`src/rtl/ddr_lite_req_queue.sv`:
```
// Request FIFO plus issue FSM for a lightweight DDR controller front end.
// Define DDR_LITE_RDTIMEOUT_EN to add a read watchdog that answers stuck reads with an error response.
module ddr_lite_req_queue #(
    parameter int DATA_W     = 16,
    parameter int APP_AW     = 24,
    parameter int DEPTH      = 4,
    parameter int WR_GAP     = 8,
    parameter int RD_TIMEOUT = 64,
    localparam int DQM_W     = (DATA_W / 8 > 1) ? DATA_W / 8 : 1,
    localparam int LVL_W     = $clog2(DEPTH) + 1
) (
    input  logic              ck,
    input  logic              rst,
    input  logic              req_valid,
    output logic              req_ready,
    input  logic              req_we,
    input  logic [APP_AW-1:0] req_addr,
    input  logic [DATA_W-1:0] req_wdata,
    input  logic [DQM_W-1:0]  req_dqm,
    output logic              rsp_valid,
    input  logic              rsp_ready,
    output logic [DATA_W-1:0] rsp_data,
    output logic              rsp_err,
    output logic              app_req,
    output logic              app_we,
    output logic [APP_AW-1:0] app_addr,
    output logic [DATA_W-1:0] app_wdata,
    output logic [DQM_W-1:0]  app_dqm,
    input  logic [DATA_W-1:0] app_rdata,
    input  logic              app_rvalid,
    output logic [LVL_W-1:0]  level,
    output logic              err_spurious
);

    localparam int PTR_W   = $clog2(DEPTH);
    localparam int ENT_W   = 1 + APP_AW + DATA_W + DQM_W;
    localparam int CNT_MAX = (WR_GAP > RD_TIMEOUT) ? WR_GAP : RD_TIMEOUT;
    localparam int CNT_W   = $clog2(CNT_MAX + 1);

    typedef enum logic [1:0] {IDLE, WR_WAIT, RD_WAIT} state_t;

    logic [ENT_W-1:0]  mem_q [DEPTH];
    logic [PTR_W-1:0]  wr_ptr_q, rd_ptr_q;
    logic [LVL_W-1:0]  level_q, level_d;
    logic              push, pop, empty, full;
    logic [ENT_W-1:0]  head;
    logic              head_we;

    state_t            state_q;
    logic [CNT_W-1:0]  cnt_q;
    logic              app_req_q, app_we_q;
    logic [APP_AW-1:0] app_addr_q;
    logic [DATA_W-1:0] app_wdata_q;
    logic [DQM_W-1:0]  app_dqm_q;
    logic              rsp_valid_q;
    logic [DATA_W-1:0] rsp_data_q;
    logic              err_spurious_q;
`ifdef DDR_LITE_RDTIMEOUT_EN
    logic              rsp_err_q;
`endif

    assign empty   = (level_q == '0);
    assign full    = (level_q == LVL_W'(DEPTH));
    assign push    = req_valid && !full;
    assign head    = mem_q[rd_ptr_q];
    assign head_we = head[ENT_W-1];
    // Reads wait while a response is still pending; writes never do.
    assign pop     = (state_q == IDLE) && !empty && (head_we || !rsp_valid_q);

    always_comb begin
        level_d = level_q;
        case ({push, pop})
            2'b10:   level_d = level_q + LVL_W'(1);
            2'b01:   level_d = level_q - LVL_W'(1);
            default: level_d = level_q;
        endcase
    end

    always_ff @(posedge ck) begin
        if (push) mem_q[wr_ptr_q] <= {req_we, req_addr, req_wdata, req_dqm};
    end

    always_ff @(posedge ck or posedge rst) begin
        if (rst) begin
            wr_ptr_q <= '0;
            rd_ptr_q <= '0;
            level_q  <= '0;
        end else begin
            if (push) wr_ptr_q <= wr_ptr_q + PTR_W'(1);
            if (pop)  rd_ptr_q <= rd_ptr_q + PTR_W'(1);
            level_q <= level_d;
        end
    end

    always_ff @(posedge ck or posedge rst) begin
        if (rst) begin
            state_q        <= IDLE;
            cnt_q          <= '0;
            app_req_q      <= 1'b0;
            app_we_q       <= 1'b0;
            app_addr_q     <= '0;
            app_wdata_q    <= '0;
            app_dqm_q      <= '0;
            rsp_valid_q    <= 1'b0;
            rsp_data_q     <= '0;
            err_spurious_q <= 1'b0;
`ifdef DDR_LITE_RDTIMEOUT_EN
            rsp_err_q      <= 1'b0;
`endif
        end else begin
            app_req_q <= 1'b0;
            if (rsp_valid_q && rsp_ready) rsp_valid_q <= 1'b0;
            if (app_rvalid && state_q != RD_WAIT) err_spurious_q <= 1'b1;
            case (state_q)
                IDLE: begin
                    if (pop) begin
                        app_req_q <= 1'b1;
                        {app_we_q, app_addr_q, app_wdata_q, app_dqm_q} <= head;
                        cnt_q   <= CNT_W'(1);
                        state_q <= head_we ? WR_WAIT : RD_WAIT;
                    end
                end
                WR_WAIT: begin
                    cnt_q <= cnt_q + CNT_W'(1);
                    if (cnt_q == CNT_W'(WR_GAP - 1)) state_q <= IDLE;
                end
                RD_WAIT: begin
                    // Only the first beat is taken; later beats land in IDLE and flag err_spurious.
                    if (app_rvalid) begin
                        rsp_data_q  <= app_rdata;
                        rsp_valid_q <= 1'b1;
`ifdef DDR_LITE_RDTIMEOUT_EN
                        rsp_err_q   <= 1'b0;
`endif
                        state_q     <= IDLE;
                    end
`ifdef DDR_LITE_RDTIMEOUT_EN
                    else if (cnt_q == CNT_W'(RD_TIMEOUT)) begin
                        rsp_data_q  <= '0;
                        rsp_valid_q <= 1'b1;
                        rsp_err_q   <= 1'b1;
                        state_q     <= IDLE;
                    end else begin
                        cnt_q <= cnt_q + CNT_W'(1);
                    end
`endif
                end
                default: state_q <= IDLE;
            endcase
        end
    end

    assign req_ready    = !full;
    assign level        = level_q;
    assign app_req      = app_req_q;
    assign app_we       = app_we_q;
    assign app_addr     = app_addr_q;
    assign app_wdata    = app_wdata_q;
    assign app_dqm      = app_dqm_q;
    assign rsp_valid    = rsp_valid_q;
    assign rsp_data     = rsp_data_q;
    assign err_spurious = err_spurious_q;
`ifdef DDR_LITE_RDTIMEOUT_EN
    assign rsp_err      = rsp_err_q;
`else
    assign rsp_err      = 1'b0;
`endif

endmodule

```
`config.mk`:
```
export PLATFORM = asap7
export DESIGN_NAME = ddr_lite_req_queue
export DESIGN_NICKNAME = d
export VERILOG_FILES = /design/src/rtl/ddr_lite_req_queue.sv
export SDC_FILE = /design/constraint.sdc
export NUM_CORES = 1
export LEC_CHECK = 0
export BUFFER_PORTS_ARGS = -buffer_cell BUFx2_ASAP7_75t_R
export CAP_MARGIN = 20
export CORE_ASPECT_RATIO = 0.8
export CORE_MARGIN = 0.5
export CORE_UTILIZATION = 53
export CORNER = BC
export DETAILED_ROUTE_END_ITERATION = 12
export GPL_TIMING_DRIVEN = 0
export PLACE_DENSITY_LB_ADDON = 0.1
export SLEW_MARGIN = 20
export SYNTH_ARGS = -nofsm -noshare
export SYNTH_HDL_FRONTEND = slang
export SYNTH_SLANG_ARGS = --single-unit
```
`constraint.sdc`:
```
# times in ps, capacitances in fF
create_clock -name ck -period 188 [get_ports ck]
set_input_delay 18.8 -clock ck [delete_from_list [all_inputs] [get_ports ck]]
set_output_delay 18.8 -clock ck [all_outputs]
set_load 10 [all_outputs]
```
==> results.md, run 1 <==
- Port Buffer Count: 129
- Setup ws final: -20.2 ps
- Max-slew violations: 0
- Clk slew on worst S/H paths: 14 ps
- GP Congestion: 0.560
- Vias in the first global route: 11,700
- WHS Path Cells: 6
- Die extent in x: 20.5 microns
- Total I/O pin count: 131
- Max Root-Sink Buffers: 3
- Max Freq: 4800 MHz
- Top cell family by delay on the critical path: compound AO/OA/AOI/OAI gates
- Drt pass-1 iters: 4
- Htree depth: 1
- Reg2reg start: rd_ptr_q[1]
- Starting Density: 53.8%
- Status: finished, violations left
- Setup slack, reg-to-reg: -20 ps
- Routed vias: 12,700
- Fin nets: 1,799
- Crit share post-route: 111%
- Worst Hold Path EP: rsp_data[5]
- Synth unique cells: 29
- Critical path class: reg2reg
- CTS tree: built
- Startpoint Class: flop
- Row cnt: 57
- Final HPWL from detailed placement: 2290 microns
- Die area: 339 sq um
- #FFs+latches synth: 250
- Worst-Skew Late Latency: 75 ps
- VDD IR max: 17.9 mV
- CP max stage delay: 43 ps
- Final non-filler cell total: 1,868
- Post-Syn Area: 161 sq um
- First-pass GRT wire length: 5990 microns
- Share of layout cells above drive strength 1: 43.4%
- Worst slew margin: 74.0%
- Synthesized area per cell: 0.133 sq um
- R2R depth: 8
- Final Hold Viols: 0
- Crit path cell chain: BUFx6f -> AND2x4 -> AO21x1 -> AO221x2 -> INVx2 -> BUFx6f -> BUFx6f -> OA21x2
- Hold crit path type: in2reg
- CP Max Fanout: 10
- Crit-path slowest cell: DFFASRHQNx1
- Hold Path Origin: app_rdata[5]
- Mapped Cells: 1,204
- Most common cell on crit path: BUFx6f
- Sequential fraction of the synthesis area: 49.7%
- Area grow syn2layout: 34.5%
- Residual DRC: 0
- Total CTS buffers: 28
- Max-cap violations: 0
- Clock root buffer: BUFx4
- Cell area after layout: 216 sq um
- Setup WS pre-CTS: -27.1 ps
- # clock sinks: 250
- Post-route ant nets: 0
- Commonest cells after routing, fill and taps aside: BUFx2 (419), AO21x1 (180), DFFHQNx1 (172), INVx1 (158), NOR2x1 (147)
- Final Critical Period: 208 ps
- CP bufs+invs: 4
- Violated checks: negative setup slack
- Post-synth top area share: 31.2%
- Final setup skew: 5.62 ps
- Leading cell type in the layout, fill and taps excluded: BUFx2
- DRT iter0 DRCs: 240
- CORE AREA: 298 sq um
- Vias per inst: 6.79
- Crit path DAT: 268 ps
- CP endpoint kind: flop
- Die Y: 16.6 microns
- Leading area contributor after synthesis: DFFHQNx1
- Grt ovf: 0
- Unrepaired setup endpoints after global routing: yes
- Worst-margin pin slew: 83.1 ps
- Largest cells by area after synthesis: DFFHQNx1 (31%), DFFASRHQNx1 (18%), AO21x1 (9.8%)
- # diodes: 0
- Req. time, crit path: 247 ps
- Area post-placement: 178 sq um
- DR WL/cell: 2.09 microns
- Final WL: 3900 microns
- Worst reg2reg path endpoint: app_addr[17]
- Setup violations, final: 140
- Total track usage: 13.8%
- Yosys warnings: 1
- PD cells: 62,200 nW/um^2
- Largest net degree at the start of global routing: 32
- Placed Instances: 1,526
- Leakage: 0.129 uW
==> synth_stat cells (all sizes together) <==
cell type	instances
AOI211	3
AOI21	2
AND3	8
AND5	3
AO21	180
BUF	86
OA211	85
OR2	3
NOR2	176
OR4	1
INV	165
AO221	1
NAND2	104
OAI21	4
OR3	49
AND2	8
DFFHQN	172
TIELO	1
TIEHI	1
AOI22	2
DFFASRHQN	78
AO32	2
XNOR2	6
NAND3	2
OA21	62
==> worst reg2reg max path, stage by stage, from the launching register on <==
cell         delay (ps)
DFFASRHQNx1          43
BUFx6f               19
AND2x4               17
AO21x1               15
AO221x2              34
INVx2                11
BUFx6f               16
BUFx6f               20
OA21x2               20
==> stage by stage <==
stage / hold WS [ps] / utilization, % / total power [uW] / TNS [ps]
5_1_grt: 1.51 / 72.4 / 13800 / -1762
4_1_cts: 2.84 / 71.3 / 13200 / -1043
6_report: 5.79 / 72.4 / 13400 / -1336
2_1_floorplan: 14.5 / - / 10000 / -144
3_5_place_dp: 27.1 / 59.7 / 10900 / -3473
3_3_place_gp: 27.2 / 59.5 / 10900 / -5070
==> worst max path at each step <==
stage | cells past startpoint | endpoint | startpoint
after global placement | 2 | app_addr[8] | rst
after CTS | 8 | app_addr[17] | rd_ptr_q[1]
after floorplan | 8 | app_addr[0] | rd_ptr_q[1]
final | 8 | app_addr[17] | rd_ptr_q[1]
after global routing | 8 | app_addr[8] | rd_ptr_q[1]
after detailed placement | 8 | app_addr[17] | rd_ptr_q[1]
==> cell type report <==
cell class,count,area [sq um]
fill,1473,82.4
sequential,250,79.7
multi-input combinational,701,68.2
timing repair buffer,425,35.7
buffer,85,11.4
inverter,165,7.44
clock buffer,47,6.68
tie,79,3.46
tap,114,3.32
clock inverter,2,0.102
==> sequential cells by signal (all words and copies together) (netlist names) <==
name          count
mem_q           172
app_addr         24
app_wdata        16
rsp_data         16
cnt_q             7
level             3
app_dqm           2
rd_ptr_q          2
state_q           2
wr_ptr_q          2
app_req           1
app_we            1
err_spurious      1
rsp_valid         1
==> kinds of logic (layout without fill, tap and decap cells) <==
kind of cell | Yosys count | count (layout) | synth area share [%]
buf+inv | 251 | 724 | 9.11
xor+xnor | 6 | 6 | 0.600
flops | 250 | 250 | 49.7
other cells | 2 | 79 | 0.0545
simple gates | 354 | 354 | 19.4
compound gates | 341 | 341 | 21.1
==> power by group <==
group	switching (uW)	total, uW	internal (uW)
Combinational	3660	7270	3610
Sequential	748	4580	3830
Clock	710	1580	872
==> layer usage <==
layer / vias to the layer above / GRT usage, % / wire length (microns)
M7: - / 0 / 0
M6: 0 / 0 / 0
M5: 2 / 2.12 / 88
M4: 118 / 2.47 / 403
M3: 816 / 28.1 / 1910
M2: 6882 / 34.8 / 1490
M1: 4865 / - / -
==> repair_timing <==
action	CTS	global route
pin swaps	44	19
endpoints found under the hold margin	242	0
gates cloned	16	0
resized for setup	128	60
endpoints found under the setup margin	228	231
hold buffers	255	0
setup buffers	18	5
Power figures use the tool's default switching activity.
==> inputs of run 2 (changes only) <==
CTS_CLUSTER_SIZE = 20   (was default)
RECOVER_POWER = 25   (was default)
==> run 2 against run 1 <==
Compared with the run above:
- the run still ends with negative setup slack unresolved
- cell area shrank 0.12%
- count of clock-buffer cells in the layout unchanged
- combinational power about the same
- register-to-register slack hardly changed
- global-route usage did not move
- non-clock buffer count stayed put
- fmax is essentially flat
- sequential cell count is the same
- clock skew up 0.079 ps
- final cell count stayed put
- sequential share of layout area barely moved
- worst hold slack worse by 0.51 ps
==> results.md, run 2 (synthesis results as in run 1) <==
- Reg2reg start: rd_ptr_q[1]
- GP Congestion: 0.560 (unchanged)
- Total I/O pin count: 131 (unchanged)
- Setup crit end: app_addr[12]
- Sw frac: 38.1% (about the same)
- Largest net degree at the start of global routing: 32 (unchanged)
- Max-cap violations: 0 (unchanged)
- Crit share post-route: 111% (about the same)
- Commonest cells after routing, fill and taps aside: BUFx2 (420), AO21x1 (180), DFFHQNx1 (172), INVx1 (159), NOR2x1 (147)
- Max Root-Sink Buffers: 3 (unchanged)
- Worst-margin pin slew: 96.9 ps (+13.8 ps)
- Fin nets: 1,799 (unchanged)
- Max Freq: 4800 MHz (about the same)
- First-pass GRT wire length: 5990 microns (unchanged)
- Share of layout cells above drive strength 1: 43.4% (-0.057 points)
- Most common cell on crit path: BUFx6f
- Clock power frac: 11.8% (about the same)
- CP Max Fanout: 10 (unchanged)
- Req. time, crit path: 248 ps (about the same)
- CP endpoint kind: flop
- Vias in the first global route: 11,700 (unchanged)
- Total CTS buffers: 28 (unchanged)
- Critical path class: reg2reg
- Final Util: 72.3% (-0.088 points)
- Most flop-heavy register: mem_q
- M2 WL: 1490 microns (+0.13%)
- Clk slew on worst S/H paths: 13 ps (about the same)
- Clock root buffer: BUFx4
- # clock sinks: 250 (unchanged)
- CTS tree: built
- Area grow syn2layout: 34.4%
- CORE AREA: 298 sq um (unchanged)
- DR WL/cell: 2.09 microns (+0.15%)
- Largest register FFs: 172 (unchanged)
- NetSw: 5120 uW (about the same)
- M4 Wirelength: 408 microns (+1.2%)
- Drt pass-1 iters: 3 (-1)
- Worst slew margin: 69.7% (-4.3 points)
- Leakage: 0.129 uW (-0.23%)
- Final HPWL from detailed placement: 2290 microns (unchanged)
- Final setup skew: 5.70 ps (+0.0788 ps)
- Startpoint Class: flop
- Crit path DAT: 268 ps (about the same)
- Routed vias: 12,700 (+0.23%)
- Starting Density: 53.8% (unchanged)
- Die extent in x: 20.5 microns (unchanged)
- Final Critical Period: 208 ps (+0.0993 ps)
- Crit path from: rd_ptr_q[1]
- Die Y: 16.6 microns (unchanged)
- Worst reg2reg path endpoint: app_addr[12]
- Setup slack, reg-to-reg: -20 ps (about the same)
- # diodes: 0 (unchanged)
- Final Hold Viols: 0 (unchanged)
- Placed Instances: 1,526 (unchanged)
- Violated checks: negative setup slack
- Port Buffer Count: 129 (unchanged)
- Htree depth: 1 (unchanged)
- PD cells: 62,300 nW/um^2 (+0.13%)
- Total track usage: 13.8% (unchanged)
- M3 routed WL: 1910 microns (+0.10%)
- Hold crit path type: in2reg
- Setup ws final: -20.3 ps (-0.0993 ps)
- Grt ovf: 0 (unchanged)
- R2R depth: 8 (unchanged)
- Row cnt: 57 (unchanged)
- Crit path cell chain: BUFx6f -> AND2x4 -> AO21x1 -> AO221x2 -> INVx2 -> BUFx6f -> BUFx6f -> OA21x2
- Logic pwr share: 54.1% (about the same)
- Setup TNS: -1375 ps (-39.1 ps)
- DRT iter0 DRCs: 241 (+0.42%)
- CP max stage delay: 42 ps (about the same)
- Residual DRC: 0 (unchanged)
- P_int: 8310 uW (about the same)
- Final WL: 3900 microns (+0.15%)
- Post-route ant nets: 0 (unchanged)
- Status: finished, violations left
- VDD IR max: 17.9 mV (about the same)
- Unrepaired setup endpoints after global routing: yes
- Vias per inst: 6.81 (+0.23%)
- Leading cell type in the layout, fill and taps excluded: BUFx2
- Reg power frac: 34.1% (about the same)
- Setup WS pre-CTS: -27.1 ps (unchanged)
- WHS Path Cells: 6 (unchanged)
- Tot Pwr: 13,400 uW (about the same)
- Max-slew violations: 0 (unchanged)
- Final non-filler cell total: 1,868 (unchanged)
- Setup violations, final: 140 (unchanged)
- Die area: 339 sq um (unchanged)
- Crit-path slowest cell: DFFASRHQNx1
- Worst-Skew Late Latency: 75 ps (about the same)
[run 2: cell types whose count changed in the layout (fill, tap and decap cells not counted)]
cell	delta
BUFx16f	-1
BUFx2	+1
INVx1	+1
INVx2	-1
[run 2: what timing repair did]
action | 4_1_cts | 5_1_grt
cloned | 16 | 0
setup buffers | 18 | 5
hold buffers | 255 | 0
resized for setup | 128 | 60
endpoints found under the hold margin | 242 | 0
pin swaps | 44 | 19
setup endpoints to repair | 228 | 231
[run 2: worst min path at each step]
stage / startpoint / to / slack [ps]
floorplan: rsp_ready / rsp_valid / 14
CTS: app_rdata[14] / rsp_data[14] / 3
global placement: rsp_ready / rsp_valid / 27
finish: req_addr[19] / mem_q[3][37] / 5
global route: app_rdata[5] / rsp_data[5] / 2
detailed placement: rsp_ready / rsp_valid / 27
[run 2: area by class of cell]
cell class / count / area, sq um
buffer: 85 / 11.4
tap: 114 / 3.32
inverter: 165 / 7.42
fill: 1477 / 82.7
clock buffer: 47 / 6.68
clock inverter: 2 / 0.102
timing repair buffer: 425 / 35.4
tie: 79 / 3.46
sequential: 250 / 79.7
multi-input combinational: 701 / 68.2
[run 2: worst max-delay path: cells and delay by family, from the launching register on]
kind | cells | cell delay, ps
AO/OA/AOI/OAI | 3 | 66
buffers and inverters | 4 | 62
flip-flops | 1 | 42
AND/OR/NAND/NOR | 1 | 16
[run 2: per-layer routing]
metal / track usage (%) / share of wire, % / vias to the layer above
M1: - / - / 4865
M5: 2.12 / 2.2 / 2
M7: 0 / 0 / -
M4: 2.47 / 10 / 116
M2: 34.8 / 38 / 6897
M6: 0 / 0 / 0
M3: 28.1 / 49 / 832
[run 2: stage by stage]
stage	hold WS (ps)	area, sq um
5_1_grt	1.51	216
3_3_place_gp	27.2	177
3_5_place_dp	27.1	178
6_report	5.28	216
4_1_cts	2.84	213
2_1_floorplan	14.5	165
[run 2: power groups by stage]
stage | Clock [uW] | Combinational (uW) | Sequential, uW
floorplan | 0 | 5470 | 4540
global placement | 0 | 6320 | 4580
detailed placement | 0 | 6360 | 4580
CTS | 1580 | 7050 | 4550
global route | 1650 | 7510 | 4630
finish | 1580 | 7270 | 4580
